**src/rtl/uart_bus_arbiter.sv**
```systemverilog
// Two-master Avalon-MM arbiter sharing one slave between the CPU (m0) and a UART host (m1).
// Define UART_ARB_ROUND_ROBIN_EN for round-robin tie breaking; fixed m0 priority otherwise.
module uart_bus_arbiter #(
    parameter int ADDR_W = 32,
    parameter int DATA_W = 32
) (
    input  logic                  clk,
    input  logic                  rst,

    input  logic                  m0_avn_read,
    input  logic                  m0_avn_write,
    input  logic [ADDR_W-1:0]     m0_avn_address,
    input  logic [DATA_W/8-1:0]   m0_avn_byte_enable,
    input  logic [DATA_W-1:0]     m0_avn_writedata,
    output logic [DATA_W-1:0]     m0_avn_readdata,
    output logic                  m0_avn_waitrequest,

    input  logic                  m1_avn_read,
    input  logic                  m1_avn_write,
    input  logic [ADDR_W-1:0]     m1_avn_address,
    input  logic [DATA_W/8-1:0]   m1_avn_byte_enable,
    input  logic [DATA_W-1:0]     m1_avn_writedata,
    output logic [DATA_W-1:0]     m1_avn_readdata,
    output logic                  m1_avn_waitrequest,

    output logic                  s_avn_read,
    output logic                  s_avn_write,
    output logic [ADDR_W-1:0]     s_avn_address,
    output logic [DATA_W/8-1:0]   s_avn_byte_enable,
    output logic [DATA_W-1:0]     s_avn_writedata,
    input  logic [DATA_W-1:0]     s_avn_readdata,
    input  logic                  s_avn_waitrequest,

    output logic [1:0]            grant
);

    typedef enum logic [1:0] {
        IDLE = 2'b00,
        GNT0 = 2'b01,
        GNT1 = 2'b10
    } state_t;

    state_t state_q, state_d;
    logic   last_gnt_q, last_gnt_d;   // 0 = m0, 1 = m1
    logic   req0_s, req1_s;
    logic   pick1_s;

    assign req0_s = m0_avn_read | m0_avn_write;
    assign req1_s = m1_avn_read | m1_avn_write;

    // Winner selection when arbitrating out of IDLE
    always_comb begin
        pick1_s = 1'b0;
`ifdef UART_ARB_ROUND_ROBIN_EN
        if (req0_s && req1_s) begin
            pick1_s = ~last_gnt_q;
        end else begin
            pick1_s = req1_s;
        end
`else
        if (req0_s) begin
            pick1_s = 1'b0;
        end else begin
            pick1_s = req1_s;
        end
`endif
    end

    // State and last-grant registers
    always_ff @(posedge clk) begin
        if (rst) begin
            state_q    <= IDLE;
            last_gnt_q <= 1'b1;
        end else begin
            state_q    <= state_d;
            last_gnt_q <= last_gnt_d;
        end
    end

    // Next-state logic: one transfer per grant, abandoned requests release the bus
    always_comb begin
        state_d    = state_q;
        last_gnt_d = last_gnt_q;
        case (state_q)
            IDLE: begin
                if (req0_s || req1_s) begin
                    state_d    = pick1_s ? GNT1 : GNT0;
                    last_gnt_d = pick1_s;
                end else begin
                    state_d = IDLE;
                end
            end
            GNT0: begin
                if (!req0_s || !s_avn_waitrequest) begin
                    state_d = IDLE;
                end else begin
                    state_d = GNT0;
                end
            end
            GNT1: begin
                if (!req1_s || !s_avn_waitrequest) begin
                    state_d = IDLE;
                end else begin
                    state_d = GNT1;
                end
            end
            default: begin
                state_d = IDLE;
            end
        endcase
    end

    // Slave request mux and master waitrequest steering
    always_comb begin
        s_avn_read         = 1'b0;
        s_avn_write        = 1'b0;
        s_avn_address      = {ADDR_W{1'b0}};
        s_avn_byte_enable  = {(DATA_W/8){1'b0}};
        s_avn_writedata    = {DATA_W{1'b0}};
        m0_avn_waitrequest = 1'b1;
        m1_avn_waitrequest = 1'b1;
        case (state_q)
            GNT0: begin
                s_avn_read         = m0_avn_read;
                s_avn_write        = m0_avn_write;
                s_avn_address      = m0_avn_address;
                s_avn_byte_enable  = m0_avn_byte_enable;
                s_avn_writedata    = m0_avn_writedata;
                m0_avn_waitrequest = s_avn_waitrequest;
            end
            GNT1: begin
                s_avn_read         = m1_avn_read;
                s_avn_write        = m1_avn_write;
                s_avn_address      = m1_avn_address;
                s_avn_byte_enable  = m1_avn_byte_enable;
                s_avn_writedata    = m1_avn_writedata;
                m1_avn_waitrequest = s_avn_waitrequest;
            end
            default: begin
                s_avn_read = 1'b0;
            end
        endcase
    end

    assign m0_avn_readdata = s_avn_readdata;
    assign m1_avn_readdata = s_avn_readdata;
    assign grant           = state_q;

endmodule

```
**config.mk**
```make
export PLATFORM = ihp-sg13g2
export DESIGN_NAME = uart_bus_arbiter
export DESIGN_NICKNAME = d
export VERILOG_FILES = /design/src/rtl/uart_bus_arbiter.sv
export SDC_FILE = /design/constraint.sdc
export NUM_CORES = 1
export LEC_CHECK = 0
export ABC_CLOCK_PERIOD_IN_PS = 810
export BUFFER_PORTS_ARGS = -buffer_cell sg13g2_buf_2
export CORE_MARGIN = 20
export CORE_UTILIZATION = 28
export DETAILED_ROUTE_END_ITERATION = 7
export PLACE_DENSITY = 0.85
export SYNTH_ARGS = -nofsm -noshare
export SYNTH_HDL_FRONTEND = slang
export SYNTH_SLANG_ARGS = --single-unit
```
**constraint.sdc**
```tcl
create_clock -name clk -period 0.81 [get_ports clk]
set_input_delay 0.1215 -clock clk [delete_from_list [all_inputs] [get_ports clk]]
set_output_delay 0.1215 -clock clk [all_outputs]
set_load 0.1 [all_outputs]
```
==> flow_summary.toml <==
[status]
status = "finished with violations"
violations = "negative setup slack"

[logic_synthesis]
yosysWarnings = 1
synth_area_leader_cell = "a22oi_1"
synth-seq-area-share = 0.0413
avgSynthCellArea_um2 = 10.1
synth.distinct_cells = 14
syn_area_um2 = 2380
synthTopCellsByArea = "a22oi_1, buf_1, inv_1, buf_16, buf_8"
synth_seq_cells = 2
yosys_area_um2 = 2370
synthCells = 235
synth_top_cell_area_share = 0.320

[placed_design]
dp_slack_ns = -0.364
gp_congestion = 0.624
port_buffers = 216
hpwlAfterDp_mm = 13.8
dp_cells = 410

[final_layout]
area_delta_synth_final_pct = 212
largest_reg_flops = 2
drive_above_1_share = 0.794
diodes = 0
nets = 600
fin_cells = 423

[clocking]
cts_buffer_depth = 2
cts-hold-fix-buffers = 0
clock_latency_ns = 0.15
cts_tree = "built"
cts_sinks = 2
cts_buffers = 3
cts_root_buf = "buf_4"
htree_num_levels = 1
clk_pin_slew_worst_paths_ns = 0.02

[power_and_ir_drop]
power.density_nw_per_um2 = 470
p_leak_nw = 215
power.total_w = 0.00349
peakVddDrop_uv = 7440

[sta]
setup_viol = 73
layout_min_cycle_time_ns = 1.18
slew_viol_final = 0
slew-limit-headroom = 0.912
rsz0062_at_grt = "true"
hold_viol = 0
worst_slew_pin_slew_ns = 0.221
fmax_ghz = 0.847
fanout_violations = 0
fin_crit_sh = 1.46
fin_ws_ns = -0.370
skew_ns = 0.00134
fin_setup_tns_ns = -23.02

[floorplan]
pin_count = 313
die_w_um = 132
core_um2 = 7970
row_count = 23
taps = 0
dieArea_um2 = 17500
initial_utilization = 0.298
fp.dieH_um = 132

[global_routing]
grt_pass1_vias = 2381
grt-ovfl-total = 0
grt_pass1_wl_mm = 22.5
antenna_found_initial = 0
grt_max_degree = 9
grtUsageTotal = 0.123

[route]
via_count = 2457
antenna_left = 0
drtIter0Drc = 202
totalWireLength_mm = 16.8
drc = 0
firstDrtPassIters = 4
via_per_inst = 5.81
wire_per_inst_um = 39.8

[hold_path]
min_path_type = "in -> reg"

[worst_setup_path]
cp-end-kind = "primary output"
arrival_ns = 1.06
required_ns = 0.69
path_class = "reg -> out"
cp-start-kind = "flop"
critPathMaxFanout = 3

[job]
cap_violations = 0
-- cells in the final DEF (no fill, tap or decap) --
cell type	Yosys	layout
buf_2	0	153
buf_16	8	79
a22oi_1	70	70
inv_4	0	70
buf_8	8	25
buf_1	64	7
nor2b_2	2	3
nor2_1	3	3
buf_4	0	3
dfrbpq_2	0	2
tiehi	1	2
nand2b_2	0	1
nand2b_1	2	1
nor2b_1	2	1
o21ai_1	1	1
nor3_1	1	1
nor4_1	1	1
-- synthesized netlist by cell type, drive strengths merged --
| cell | count |
|---|---|
| buf | 80 |
| a22oi | 70 |
| inv | 70 |
| nor2b | 4 |
| nor2 | 3 |
| dfrbpq | 2 |
| nand2b | 2 |
| nor3 | 1 |
| nor4 | 1 |
| o21ai | 1 |
| tiehi | 1 |
-- layer usage --
layer	part of all wire	wire length (um)	track usage
Metal2	0.53	8980	0.332
Metal3	0.40	6740	0.171
Metal4	0.065	1090	0.0132
Metal5	0.00089	15	0
-- logic make-up after synthesis --
kind of cell,after synthesis,share of synthesized area
flip-flops,2,0.0413
AO/OA/AOI/OAI,71,0.324
AND/OR/NAND/NOR,11,0.0436
buffers and inverters,150,0.588
other,1,0.00306
-- timing repair --
action	in CTS	in global routing
endpoints found under the setup margin	73	74
pin swaps	55	27
gates resized for setup	33	22
setup buffers	10	5
-- layout make-up --
| type | instances | area [um2] |
|---|---|---|
| Fill cell | 142 | 553 |
| Tie cell | 2 | 14.5 |
| Multi-Input combinational cell | 82 | 884 |
| Timing Repair Buffer | 264 | 5610 |
| Inverter | 70 | 762 |
| Clock buffer | 3 | 43.5 |
| Sequential cell | 2 | 102 |
-- final timing paths --
| path | startpoint | to | slack [ns] | cells after the start |
|---|---|---|---|---|
| hold reg to reg | grant[0]$_SDFF_PP0_ | grant[1]$_SDFF_PP0_ | 0.46 | 4 |
| setup reg to reg | grant[0]$_SDFF_PP0_ | grant[0]$_SDFF_PP0_ | 0.07 | 4 |
| setup / recovery | grant[1]$_SDFF_PP0_ | s_avn_writedata[0] | -0.37 | 8 |
| hold / removal | rst | grant[0]$_SDFF_PP0_ | 0.12 | 2 |
-- per-stage QoR --
stage / area, um2 / util / hold WS [ns]
6_report: 7420 / 0.931 / 0.124
5_1_grt: 7420 / 0.931 / 0.135
4_1_cts: 7250 / 0.910 / 0.101
3_5_place_dp: 6780 / 0.850 / 0.244
3_3_place_gp: 6770 / 0.849 / 0.244
2_1_floorplan: 2770 / - / 0.183
-- power by group --
part | internal [W] | total (W) | switching (W)
registers | 0.000143 | 0.000147 | 0.00000355
clock network | 0.000134 | 0.000173 | 0.0000387
logic | 0.00156 | 0.00317 | 0.00161
-- critical path, stage by stage (launching register included) --
cell      delay [ns]
dfrbpq_2        0.19
buf_8           0.07
nor2b_2         0.10
buf_2           0.14
buf_8           0.09
buf_8           0.07
a22oi_1         0.11
inv_4           0.05
buf_16          0.09
(Power assumes the default switching activity.)
